File: config.mk
export PLATFORM = asap7
export DESIGN_NAME = ahb_arbiter
export DESIGN_NICKNAME = d
export VERILOG_FILES = /design/src/rtl/ahb_arbiter.sv
export SDC_FILE = /design/constraint.sdc
export NUM_CORES = 1
export LEC_CHECK = 0
export ABC_AREA = 1
export ABC_CLOCK_PERIOD_IN_PS = 409
export BUFFER_PORTS_ARGS = -buffer_cell BUFx2_ASAP7_75t_R
export CAP_MARGIN = 20
export CORE_MARGIN = 1
export CORE_UTILIZATION = 51
export CORNER = WC
export DETAILED_ROUTE_END_ITERATION = 8
export PLACE_DENSITY = 0.87
export SLEW_MARGIN = 20
export SYNTH_ARGS = -nofsm -noshare
export SYNTH_HDL_FRONTEND = slang
export SYNTH_SLANG_ARGS = --single-unit
File: constraint.sdc
# times in ps, capacitances in fF
create_clock -name hclk -period 409 [get_ports hclk]
set_input_delay 61.35 -clock hclk [delete_from_list [all_inputs] [get_ports hclk]]
set_output_delay 61.35 -clock hclk [all_outputs]
set_load 5 [all_outputs]
File: src/rtl/ahb_arbiter.sv
// ahb_arbiter: four-master round-robin AHB bus arbiter that never breaks a fixed-length burst.
// Optional locked transfers are enabled by defining AHB_ARB_LOCK_EN.
module ahb_arbiter #(
    parameter int unsigned NUM_MASTERS    = 4,
    parameter int unsigned DEFAULT_MASTER = 0
) (
    input  logic                   hclk,
    input  logic                   hreset,
    input  logic [NUM_MASTERS-1:0] hbusreq,
    input  logic [NUM_MASTERS-1:0] hlock,
    input  logic [1:0]             htrans,
    input  logic [2:0]             hburst,
    input  logic                   hready,
    output logic [NUM_MASTERS-1:0] hgrant,
    output logic [1:0]             hmaster,
    output logic                   hmastlock
);
    localparam logic [1:0] TransIdle   = 2'b00;
    localparam logic [1:0] TransNonseq = 2'b10;
    localparam logic [1:0] TransSeq    = 2'b11;
    localparam logic [2:0] BurstSingle = 3'b000;
    localparam logic [2:0] BurstIncr   = 3'b001;

    localparam logic [1:0]             DefaultIdx   = 2'(DEFAULT_MASTER);
    localparam logic [NUM_MASTERS-1:0] DefaultGrant =
        {{(NUM_MASTERS-1){1'b0}}, 1'b1} << DEFAULT_MASTER;

    typedef enum logic [1:0] {StIdle, StBurst, StIncr} state_e;

    state_e                 state_q, state_d, fresh_state;
    logic [4:0]             cnt_q, cnt_d, burst_len_m1;
    logic [1:0]             ptr_q, grant_idx, arb_idx, cand;
    logic [NUM_MASTERS-1:0] grant_d;
    logic                   is_nonseq, is_seq, fixed_burst, multi_beat;
    logic                   arb_found, arb_point, lock_hold;

    assign is_nonseq   = (htrans == TransNonseq);
    assign is_seq      = (htrans == TransSeq);
    assign fixed_burst = (hburst[2:1] != 2'b00);
    assign multi_beat  = (hburst != BurstSingle);

    always_comb begin
        unique case (hburst[2:1])
            2'b01:   burst_len_m1 = 5'd3;
            2'b10:   burst_len_m1 = 5'd7;
            2'b11:   burst_len_m1 = 5'd15;
            default: burst_len_m1 = 5'd0;
        endcase
    end

    always_comb begin
        grant_idx = '0;
        for (int i = 0; i < NUM_MASTERS; i++) begin
            if (hgrant[i]) grant_idx = 2'(i);
        end
    end

    // Search starts just past the current owner, so the owner itself is tried last.
    always_comb begin
        arb_found = 1'b0;
        arb_idx   = DefaultIdx;
        cand      = '0;
        for (int k = 1; k <= NUM_MASTERS; k++) begin
            cand = ptr_q + 2'(k);
            if (!arb_found && hbusreq[cand]) begin
                arb_found = 1'b1;
                arb_idx   = cand;
            end
        end
        grant_d          = '0;
        grant_d[arb_idx] = 1'b1;
    end

`ifdef AHB_ARB_LOCK_EN
    assign lock_hold = hlock[grant_idx];

    always_ff @(posedge hclk or posedge hreset) begin
        if (hreset) begin
            hmastlock <= 1'b0;
        end else if (hready) begin
            hmastlock <= hlock[grant_idx];
        end
    end
`else
    logic unused_lock;
    assign unused_lock = ^hlock;
    assign lock_hold   = 1'b0;
    assign hmastlock   = 1'b0;
`endif

    always_comb begin
        fresh_state = StIdle;
        if (is_nonseq && fixed_burst) begin
            fresh_state = StBurst;
        end else if (is_nonseq && hburst == BurstIncr) begin
            fresh_state = StIncr;
        end

        state_d   = state_q;
        arb_point = 1'b0;
        case (state_q)
            StIdle: begin
                state_d   = fresh_state;
                arb_point = !(is_nonseq && multi_beat);
            end
            StBurst: begin
                // Early grant on the last beat's address phase.
                if (is_seq && cnt_q == 5'd1) begin
                    state_d   = StIdle;
                    arb_point = 1'b1;
                end
            end
            StIncr: begin
                arb_point = !hbusreq[hmaster];
                if (htrans == TransIdle) begin
                    state_d = StIdle;
                end else if (is_nonseq) begin
                    state_d = fresh_state;
                end
            end
            default: state_d = StIdle;
        endcase
        if (lock_hold) arb_point = 1'b0;

        cnt_d = cnt_q;
        if (is_nonseq) begin
            cnt_d = burst_len_m1;
        end else if (is_seq && cnt_q != 5'd0) begin
            cnt_d = cnt_q - 5'd1;
        end
    end

    always_ff @(posedge hclk or posedge hreset) begin
        if (hreset) begin
            state_q <= StIdle;
            cnt_q   <= '0;
            ptr_q   <= DefaultIdx;
            hgrant  <= DefaultGrant;
            hmaster <= DefaultIdx;
        end else if (hready) begin
            state_q <= state_d;
            cnt_q   <= cnt_d;
            hmaster <= grant_idx;
            if (arb_point) begin
                hgrant <= grant_d;
                ptr_q  <= arb_idx;
            end
        end
    end

endmodule

==> results of run 1 <==
## critical path, delay by kind of cell (launching register included)
family          cells  cell delay [ps]
compound gates      3               84
flops               1              115
buf+inv             2               79
simple gates        4              111
## routing by layer
| layer | up-vias | track usage |
|---|---|---|
| M6 | 0 | 0 |
| M4 | 15 | 0.0187 |
| M1 | 566 | - |
| M5 | 0 | 0.0190 |
| M2 | 756 | 0.143 |
| M3 | 71 | 0.143 |
| M7 | - | 0 |
## cell type report
| class | count | area [um2] | area share |
|---|---|---|---|
| well taps | 44 | 1.28 | 0.0536 |
| inverters | 31 | 1.47 | 0.0615 |
| tie cells | 16 | 0.700 | 0.0292 |
| multi-input cells | 98 | 11.2 | 0.469 |
| clock buffers | 4 | 0.423 | 0.0177 |
| flip-flops and latches | 15 | 5.69 | 0.237 |
| repair buffers | 42 | 3.16 | 0.132 |
## registers in the layout, indices dropped and copies added, names as in the netlist
signal	cells
ptr_q	2
state_q	2
hgrant	4
hmaster	2
cnt_q	5
## what timing repair did
action                     in CTS  in global routing
setup buffers                   3                  3
resized for setup               4                  0
pin swaps                      17                  6
setup endpoints to repair       6                  7
## placed cells by master, fill, tap and decap left out, types with 3 or more instances in the layout
| cell type | synthesis | routed |
|---|---|---|
| OAI21x1 | 15 | 15 |
| BUFx2 | 3 | 38 |
| NOR3x1 | 3 | 3 |
| AOI21x1 | 10 | 10 |
| NAND2x1 | 18 | 18 |
| DFFASRHQNx1 | 15 | 15 |
| INVx2 | 2 | 4 |
| TIEHIx1 | 1 | 15 |
| AO21x1 | 5 | 5 |
| NAND2x2 | 4 | 4 |
| NOR2x2 | 4 | 4 |
| NOR2x1 | 12 | 12 |
| BUFx3 | 1 | 7 |
| INVx1 | 27 | 25 |
| AND2x2 | 7 | 7 |
## logic make-up after synthesis
kind of cell	after synthesis
buf+inv	37
compound gates	38
xor+xnor	2
simple gates	58
flops	15
other cells	2
## stage by stage
step / std cells / hold WS [ps] / power (uW)
CTS: 247 / 3.57 / 268
global placement: 240 / 82.2 / 230
finish: 250 / 3.98 / 273
detailed placement: 240 / 84.2 / 235
floorplan: 166 / 62.9 / 208
global route: 250 / 0.873 / 284
## worst max-delay path by stage
stage                     slack, ps   endpoint  startpoint
after floorplan                 0.7  hgrant[2]    ptr_q[0]
after global placement          -11  hgrant[1]    ptr_q[0]
after detailed placement        -18  hgrant[2]    ptr_q[0]
after CTS                       -11  hgrant[2]    ptr_q[0]
after global routing            -30  hgrant[1]    ptr_q[0]
final                           -12  hgrant[2]    ptr_q[0]
## where the power goes
group | internal [uW] | leakage [uW] | switching (uW)
registers | 47.8 | 0.0335 | 10.1
clock network | 13.9 | 0.00707 | 11.2
logic | 77.3 | 0.175 | 113
total | 139 | 0.216 | 134
==> flow_metrics.env, run 1 <==
export IMPL_dr_wl_m4_um=24
export IMPL_nFillCells=185
export IMPL_vias_per_cell=5.63
export IMPL_cts_buffers=3
export IMPL_drv_cap=0
export IMPL_yosys_area_share_xor_xnor=0.0175
export IMPL_die_h_um=8.13
export IMPL_synth_compound_area_frac=0.235
export IMPL_p_leak_uw=0.216
export IMPL_maxSlewHeadroom=0.655
export IMPL_clockBufferDepth=2
export IMPL_io_buffers=17
export IMPL_fmax_ghz=2.37
export IMPL_yosysSeqAreaShare=0.297
export IMPL_setup_viol_count_final=6
export IMPL_synthSimpleGateAreaFrac=0.333
export IMPL_synth_common_cells="INVx1 (27), NAND2x1 (18), DFFASRHQNx1 (15), OAI21x1 (15), NOR2x1 (12)"
export IMPL_syn_instance_count=152
export IMPL_post_route_drc_count=0
export IMPL_synthAdderAreaFrac=0
export IMPL_htree_levels=1
export IMPL_grt_pass1_wl_um=583
export IMPL_drt_total_wl_um=349
export IMPL_worstPathRequired_ps=443
export IMPL_cp_arrival_ps=455
export IMPL_tritoncts="built"
export IMPL_ios=23
export IMPL_fin_ws_ps=-12.2
export IMPL_synth_comb_area_leader="simple AND/OR/NAND/NOR gates"
export IMPL_yosysTopAreaCell="DFFASRHQNx1"
export IMPL_crit_fanout=5
export IMPL_r2r_slack_ps=-12
export IMPL_final_nets=223
export IMPL_grt_use_total=0.0671
export IMPL_ctsHoldBuffers=0
export IMPL_rsz0062_at_grt="yes"
export IMPL_powerDensity_nw_per_um2=11400
export IMPL_reg2reg_to="hgrant[2]"
export IMPL_yosys_top_cells_area="DFFASRHQNx1 (30%), OAI21x1 (9.1%), NAND2x1 (8.2%)"
export IMPL_insertion_delay_ps=64
export IMPL_post_synth_top_count_cell="INVx1"
export IMPL_syn_to_final_growth_pct=25.0
export IMPL_fin_crit_sh=1.03
export IMPL_start_util=0.529
export IMPL_reg2reg_from="ptr_q[0]"
export IMPL_async_reset_ff_frac=1.00
export IMPL_dr_total_vias=1408
export IMPL_crit_path_start_kind="flop"
export IMPL_synth_top_area_frac=0.297
export IMPL_drt_initial_drc_count=25
export IMPL_hold_viol_final=0
export IMPL_outcome="finished with violations"
export IMPL_finalSetupTns_ps=-42.8
export IMPL_placed_cell_area_um2=23.0
export IMPL_fp_dieArea_um2=66.1
export IMPL_postRouteAntennaNets=0
export IMPL_place_hpwl_um=296
export IMPL_final_util=0.661
export IMPL_cts_root_buf="BUFx2"
export IMPL_first_pass_iters=2
export IMPL_rows=22
export IMPL_gr_total_overflow=0
export IMPL_die_x_um=8.13
export IMPL_cp_slowest_stage_delay_ps=115
export IMPL_cts_sinks=15
export IMPL_route_top_layer_used="M5"
export IMPL_yosys_warnings=1
export IMPL_m3_length_um=184
export IMPL_worstMarginPinSlew_ps=111
export IMPL_rr_worst_depth=9
export IMPL_wl_m2_um=124
export IMPL_wire_per_inst_um=1.40
export IMPL_ys_types=33
export IMPL_gp_congestion=0.529
export IMPL_synth_seq_cells=15
export IMPL_crit_path_top_delay_cell="DFFASRHQNx1"
export IMPL_violations="setup timing"
export IMPL_synth_ff_type="DFFASRHQNx1"
export IMPL_criticalPathCategory="reg -> reg"
export IMPL_fin_skew_ps=4.82
export IMPL_peakVddDrop_mv=4.25
export IMPL_hp_class="in -> async"
export IMPL_design_area_um2=24.0
export IMPL_maxSlewViolCount=0
export IMPL_coreArea_um2=36.2
export IMPL_place_ws_ps=-18.0
export IMPL_crit_path_cell_trace="BUFx3 > AND2x4 > OAI21x1 > NAND2x2 > NOR2x2 > NAND3x1 > AOI21x1 > INVx2 > AOI21x1"
export IMPL_grt_max_degree=11
export IMPL_drive_gt1_frac=0.350
export IMPL_synth_area_per_cell_um2=0.126
export IMPL_fin_crit_ps=421
export IMPL_path_clk_slew_ps=44
export IMPL_grt_pass1_vias=1417
export IMPL_end_kind="flop"
export IMPL_n_antenna_cell=0
export IMPL_syn_cell_area_um2=19.2
export IMPL_crit_path_frequent_cell="AOI21x1"
(Power assumes the default switching activity.)
==> run 2, diff against run 1 <==
--- a/config.mk
+++ b/config.mk
@@ -8,12 +8,13 @@
 export ABC_AREA = 1
 export ABC_CLOCK_PERIOD_IN_PS = 409
 export BUFFER_PORTS_ARGS = -buffer_cell BUFx2_ASAP7_75t_R
-export CAP_MARGIN = 20
+export CAP_MARGIN = 5
 export CORE_MARGIN = 1
 export CORE_UTILIZATION = 51
 export CORNER = WC
 export DETAILED_ROUTE_END_ITERATION = 8
 export PLACE_DENSITY = 0.87
+export REMOVE_ABC_BUFFERS = 1
 export SLEW_MARGIN = 20
 export SYNTH_ARGS = -nofsm -noshare
 export SYNTH_HDL_FRONTEND = slang
==> run 2 against run 1 <==
Net effect: the run still ends with setup timing unresolved; setup slack improved by 3.4 ps; count of clock-buffer cells in the layout unchanged; final cell count shrank 1.6%; critical endpoint unchanged; largest cell class unchanged.
==> flow_metrics.env, run 2 (same netlist as run 1, synthesis figures left out) <==
export IMPL_largest_register_ff_count=5
export IMPL_rows=22
export IMPL_fin_crit_ps=418
export IMPL_clockBufferDepth=2
export IMPL_powerDensity_nw_per_um2=11300
export IMPL_finalSetupTns_ps=-27.7
export IMPL_crit_path_top_delay_cell="DFFASRHQNx1"
export IMPL_fin_ws_ps=-8.81
export IMPL_postRouteAntennaNets=0
export IMPL_vias_per_cell=5.57
export IMPL_hp_class="in -> reg"
export IMPL_rsz0062_at_grt="yes"
export IMPL_violations="setup timing"
export IMPL_final_util=0.657
export IMPL_fmax_ghz=2.39
export IMPL_cp_slowest_stage_delay_ps=114
export IMPL_maxSlewViolCount=0
export IMPL_grt_use_total=0.0665
export IMPL_maxSlewHeadroom=0.381
export IMPL_cp_arrival_ps=457
export IMPL_wire_per_inst_um=1.31
export IMPL_die_h_um=8.13
export IMPL_p_leak_uw=0.214
export IMPL_worstPathRequired_ps=449
export IMPL_critPathBufInv=1
export IMPL_outcome="finished with violations"
export IMPL_n_antenna_cell=0
export IMPL_first_pass_iters=2
export IMPL_tritoncts="built"
export IMPL_wl_m2_um=118
export IMPL_setup_viol_count_final=5
export IMPL_nFillCells=178
export IMPL_path_clk_slew_ps=44
export IMPL_dr_wl_m4_um=26
export IMPL_crit_fanout=4
export IMPL_coreArea_um2=36.2
export IMPL_cp_top_family="flip-flops"
export IMPL_die_x_um=8.13
export IMPL_post_route_drc_count=0
export IMPL_crit_path_start_kind="flop"
export IMPL_cts_buffers=3
export IMPL_drt_initial_drc_count=9
export IMPL_place_ws_ps=-17.1
export IMPL_gr_total_overflow=0
export IMPL_dr_total_vias=1370
export IMPL_drive_gt1_frac=0.347
export IMPL_drt_total_wl_um=322
export IMPL_worstMarginPinSlew_ps=198
export IMPL_end_kind="flop"
export IMPL_design_area_um2=23.8
export IMPL_ctsHoldBuffers=0
export IMPL_crit_path_cell_trace="BUFx3 > XNOR2x2 > OAI21x1 > NAND2x2 > AOI211x1 > NOR3x2 > AOI21x1"
export IMPL_fin_crit_sh=1.02
export IMPL_grt_max_degree=16
export IMPL_criticalPathCategory="reg -> reg"
export IMPL_layout_commonest_cell="BUFx2"
export IMPL_final_cell_mix="BUFx2 (36), INVx1 (25), NAND2x1 (18)"
export IMPL_grt_pass1_wl_um=579
export IMPL_peakVddDrop_mv=3.80
export IMPL_final_nets=219
export IMPL_drv_cap=0
export IMPL_fp_dieArea_um2=66.1
export IMPL_hold_viol_final=0
export IMPL_fin_skew_ps=5.29
export IMPL_m3_length_um=162
export IMPL_top_regs="cnt_q x5, hgrant x4"
export IMPL_gp_congestion=0.528
export IMPL_htree_levels=1
export IMPL_ios=23
export IMPL_place_hpwl_um=268
export IMPL_cts_sinks=15
export IMPL_start_util=0.529
export IMPL_syn_to_final_growth_pct=24.3
export IMPL_placed_cell_area_um2=22.8
export IMPL_regMostFlops="cnt_q"
export IMPL_io_buffers=17
export IMPL_grt_pass1_vias=1439
export IMPL_insertion_delay_ps=64
export IMPL_cts_root_buf="BUFx2"
## run 2: what timing repair did
| item | in CTS | in global routing |
|---|---|---|
| setup buffers | 4 | 0 |
| gates resized for setup | 7 | 0 |
| endpoints found under the setup margin | 6 | 7 |
| pin swaps | 19 | 6 |
## run 2: layer usage
| layer | global-route usage | part of all wire | up-vias |
|---|---|---|---|
| M1 | - | - | 558 |
| M2 | 0.140 | 0.37 | 738 |
| M3 | 0.137 | 0.50 | 59 |
| M4 | 0.0218 | 0.081 | 15 |
| M5 | 0.0262 | 0.047 | 0 |
| M6 | 0 | 0 | 0 |
| M7 | 0 | 0 | - |
## run 2: where the power goes
part           switching (uW)  internal, uW  leakage, uW  total [uW]
combinational             109          76.2        0.174         185
clock                    11.1          13.9      0.00707        25.0
sequential               11.0          47.8       0.0335        58.8
total                     131           138        0.214         269
## run 2: final cells by class
cell class | instances | area (um2) | share of cell area
multi-input combinational | 98 | 11.3 | 0.476
sequential | 15 | 5.69 | 0.239
timing repair buffer | 38 | 2.90 | 0.122
inverter | 31 | 1.47 | 0.0618
tap | 44 | 1.28 | 0.0539
tie | 16 | 0.700 | 0.0294
clock buffer | 4 | 0.423 | 0.0178
## run 2: final timing paths
check / startpoint / end / slack [ps] / depth (start not counted)
worst min register to register: cnt_q[4] / cnt_q[4] / 83 / 1
min in group asynchronous: hreset / cnt_q[3] / 37 / 2
max in group asynchronous: hreset / hgrant[0] / 280 / 2
worst max-delay path: ptr_q[0] / hgrant[2] / -9 / 7
worst min-delay path: htrans[0] / cnt_q[4] / 31 / 3
worst max register to register: ptr_q[0] / hgrant[2] / -9 / 7
## run 2: worst reg2reg max path, stage delays in order, from the launching register on
cell and delay [ps]:
DFFASRHQNx1 114, BUFx3 42, XNOR2x2 56, OAI21x1 21, NAND2x2 28, AOI211x1 54, NOR3x2 51, AOI21x1 28
## run 2: metrics by stage
stage | total power, uW | hold WS, ps | cells
final | 269 | 30.8 | 246
after global routing | 280 | 27.2 | 246
after CTS | 270 | 28.9 | 246
after detailed placement | 234 | 85.3 | 238
after global placement | 231 | 84.5 | 238
after floorplan | 197 | 62.9 | 160
==> run 3, diff against run 2 <==
--- a/config.mk
+++ b/config.mk
@@ -5,15 +5,14 @@
 export SDC_FILE = /design/constraint.sdc
 export NUM_CORES = 1
 export LEC_CHECK = 0
-export ABC_AREA = 1
 export ABC_CLOCK_PERIOD_IN_PS = 409
 export BUFFER_PORTS_ARGS = -buffer_cell BUFx2_ASAP7_75t_R
 export CAP_MARGIN = 5
 export CORE_MARGIN = 1
-export CORE_UTILIZATION = 51
+export CORE_UTILIZATION = 49
 export CORNER = WC
 export DETAILED_ROUTE_END_ITERATION = 8
-export PLACE_DENSITY = 0.87
+export PLACE_DENSITY = 0.86
 export REMOVE_ABC_BUFFERS = 1
 export SLEW_MARGIN = 20
 export SYNTH_ARGS = -nofsm -noshare
==> run 3 against run 2 <==
Net effect: the run now ends clean; flip-flop and latch count did not move; first-iteration DRC count fell by 11%; register-to-register slack better by 23 ps; critical path type unchanged.
==> flow_metrics.env, run 3 <==
export IMPL_yosysSeqAreaShare=0.384
export IMPL_peakVddDrop_mv=6.20
export IMPL_yosys_top_cells_area="DFFASRHQNx1 (38%), OA211x2 (5.5%), AO21x1 (5.3%)"
export IMPL_post_synth_top_count_cell="INVx1"
export IMPL_powerDensity_nw_per_um2=10100
export IMPL_p_switching_uw=74.6
export IMPL_grt_use_total=0.0614
export IMPL_regMostFlops="cnt_q"
export IMPL_post_cts_resized=0
export IMPL_syn_instance_count=114
export IMPL_syn_to_final_growth_pct=24.2
export IMPL_final_nets=169
export IMPL_cts_sinks=15
export IMPL_synthSimpleGateAreaFrac=0.238
export IMPL_grt_pass1_wl_um=467
export IMPL_tritoncts="built"
export IMPL_top_regs="cnt_q x5, hgrant x4"
export IMPL_nFillCells=177
export IMPL_post_route_drc_count=0
export IMPL_gp_congestion=0.487
export IMPL_worstSetupPathDepth=5
export IMPL_place_ws_ps=24.7
export IMPL_gr_total_overflow=0
export IMPL_r2r_slack_ps=15
export IMPL_crit_path_cell_trace="AND4x1 > AND4x2 > AO32x1 > OA211x2 > AO21x2"
export IMPL_worstMarginPinSlew_ps=198
export IMPL_swShare=0.403
export IMPL_startpoint="cnt_q[3]"
export IMPL_setup_viol_count_final=0
export IMPL_design_area_um2=18.4
export IMPL_synthAdderAreaFrac=0
export IMPL_synth_ff_type="DFFASRHQNx1"
export IMPL_m3_length_um=138
export IMPL_ctsHoldBuffers=0
export IMPL_cp_top_family="compound AO/OA/AOI/OAI gates"
export IMPL_vias_per_cell=6.16
export IMPL_cell_internal_pwr_uw=110
export IMPL_reg2reg_from="cnt_q[3]"
export IMPL_p_leak_uw=0.163
export IMPL_rsz0062_at_grt="no"
export IMPL_synth_area_per_cell_um2=0.130
export IMPL_ios=23
export IMPL_htree_levels=1
export IMPL_synth_top_area_frac=0.384
export IMPL_maxSlewViolCount=0
export IMPL_n_antenna_cell=0
export IMPL_rows=20
export IMPL_drt_initial_drc_count=8
export IMPL_fin_ws_ps=14.5
export IMPL_io_buffers=17
export IMPL_dr_total_vias=1182
export IMPL_grtUsagem3=0.123
export IMPL_placed_cell_area_um2=18.0
export IMPL_reg2reg_to="hgrant[0]"
export IMPL_crit_path_top_delay_cell="DFFASRHQNx1"
export IMPL_yosys_warnings=1
export IMPL_clockBufferDepth=2
export IMPL_dr_wl_m4_um=21
export IMPL_postRouteAntennaNets=0
export IMPL_criticalPathCategory="reg -> reg"
export IMPL_fmax_ghz=2.54
export IMPL_yosys_area_share_xor_xnor=0
export IMPL_rr_worst_depth=5
export IMPL_postCtsSetupRepairBufs=0
export IMPL_path_clk_slew_ps=43
export IMPL_crit_path_start_kind="flop"
export IMPL_fin_crit_ps=394
export IMPL_synth_compound_area_frac=0.293
export IMPL_coreArea_um2=29.5
export IMPL_clkPwrFrac=0.134
export IMPL_cts_root_buf="BUFx2"
export IMPL_fin_skew_ps=6.13
export IMPL_fin_crit_sh=0.964
export IMPL_synth_comb_area_leader="compound AO/OA/AOI/OAI gates"
export IMPL_cp_endpoint="hgrant[0]"
export IMPL_seq_power_share=0.355
export IMPL_largest_register_ff_count=5
export IMPL_hold_viol_final=0
export IMPL_grt_busiest_layer="M2"
export IMPL_syn_cell_area_um2=14.8
export IMPL_crit_fanout=7
export IMPL_synth_common_cells="INVx1 (18), DFFASRHQNx1 (15), AO21x1 (9), AND3x1 (8)"
export IMPL_die_h_um=7.50
export IMPL_hold_slack_ps=36.6
export IMPL_die_x_um=7.50
export IMPL_insertion_delay_ps=64
export IMPL_regArea_um2=5.69
export IMPL_cp_slowest_stage_delay_ps=100
export IMPL_wl_m2_um=100
export IMPL_hp_class="in -> async"
export IMPL_async_reset_ff_frac=1.00
export IMPL_start_util=0.502
export IMPL_cp_arrival_ps=431
export IMPL_drv_cap=0
export IMPL_drt_total_wl_um=272
export IMPL_synth_seq_cells=15
export IMPL_layout_commonest_cell="BUFx2"
export IMPL_cts_buffers=3
export IMPL_end_kind="flop"
export IMPL_design_power_total_uw=185
export IMPL_first_pass_iters=3
export IMPL_multi_input_area_um2=7.86
export IMPL_drive_gt1_frac=0.329
export IMPL_finalSetupTns_ps=0
export IMPL_maxSlewHeadroom=0.381
export IMPL_combPwrFrac=0.511
export IMPL_wire_per_inst_um=1.42
export IMPL_grt_pass1_vias=1168
export IMPL_final_cell_mix="BUFx2 (26), INVx1 (18), DFFASRHQNx1 (15), TIEHIx1 (15), AO21x1 (9)"
export IMPL_ys_types=29
export IMPL_grtUsagem2=0.135
export IMPL_grt_max_degree=16
export IMPL_outcome="finished clean"
export IMPL_grtUsagem4=0.0145
export IMPL_yosysTopAreaCell="DFFASRHQNx1"
export IMPL_critPathBufInv=0
export IMPL_fp_dieArea_um2=56.2
export IMPL_place_hpwl_um=222
export IMPL_worstPathRequired_ps=445
==> run 3: cell count changes in the layout (fill, tap and decap cells not counted), moves of 5 or more <==
cell	change
AND3x1	+6
BUFx2	-10
OA211x2	+7
NAND2x1	-12
OAI21x1	-9
OR3x1	+5
NOR2x1	-8
INVx1	-7
NOR2x2	-5
AND2x2	-5
AOI21x1	-6
==> run 3: worst min path at each step <==
stage	from	end	slack [ps]
final	hreset	cnt_q[2]	37
after detailed placement	hmaster[0]	hmaster[0]	89
after CTS	hreset	cnt_q[2]	39
after global placement	hmaster[0]	hmaster[0]	86
after floorplan	hready	state_q[0]	78
after global routing	hreset	cnt_q[2]	41
==> run 3: area by class of cell <==
type / count / share of cell area
tie: 16 / 0.0381
clock buffer: 4 / 0.0230
sequential: 15 / 0.309
inverter: 19 / 0.0476
tap: 40 / 0.0634
multi-input combinational: 75 / 0.427
timing repair buffer: 23 / 0.0912
==> run 3: power by group through the flow <==
stage	logic (uW)	clock network, uW	registers, uW
floorplan	71.3	0	67.6
global placement	92.5	0	65.8
detailed placement	94.3	0	66.4
CTS	94.7	24.7	65.5
global route	98.9	25.7	66.7
finish	94.5	24.8	65.5
==> run 3: routing by layer <==
metal,share of wire,up-vias
M3,0.51,68
M7,0,-
M4,0.077,14
M5,0.044,0
M1,-,463
M6,0,0
M2,0.37,637
==> run 3: kinds of logic (layout without fill, tap and decap cells) <==
kind of cell / after synthesis / in the layout
other: 2 / 16
buffers and inverters: 22 / 46
AO/OA/AOI/OAI: 39 / 39
flip-flops: 15 / 15
AND/OR/NAND/NOR: 36 / 36
==> run 3: through the flow <==
step / utilization / instances
finish: 0.624 / 192
detailed placement: 0.610 / 188
global placement: 0.610 / 188
global route: 0.624 / 192
CTS: 0.624 / 192
floorplan: - / 125
==> run 3: worst register-to-register path: stages, from the launching register on <==
cell         delay, ps
DFFASRHQNx1        100
AND4x1              51
AND4x2              57
AO32x1              74
OA211x2             60
AO21x2              25
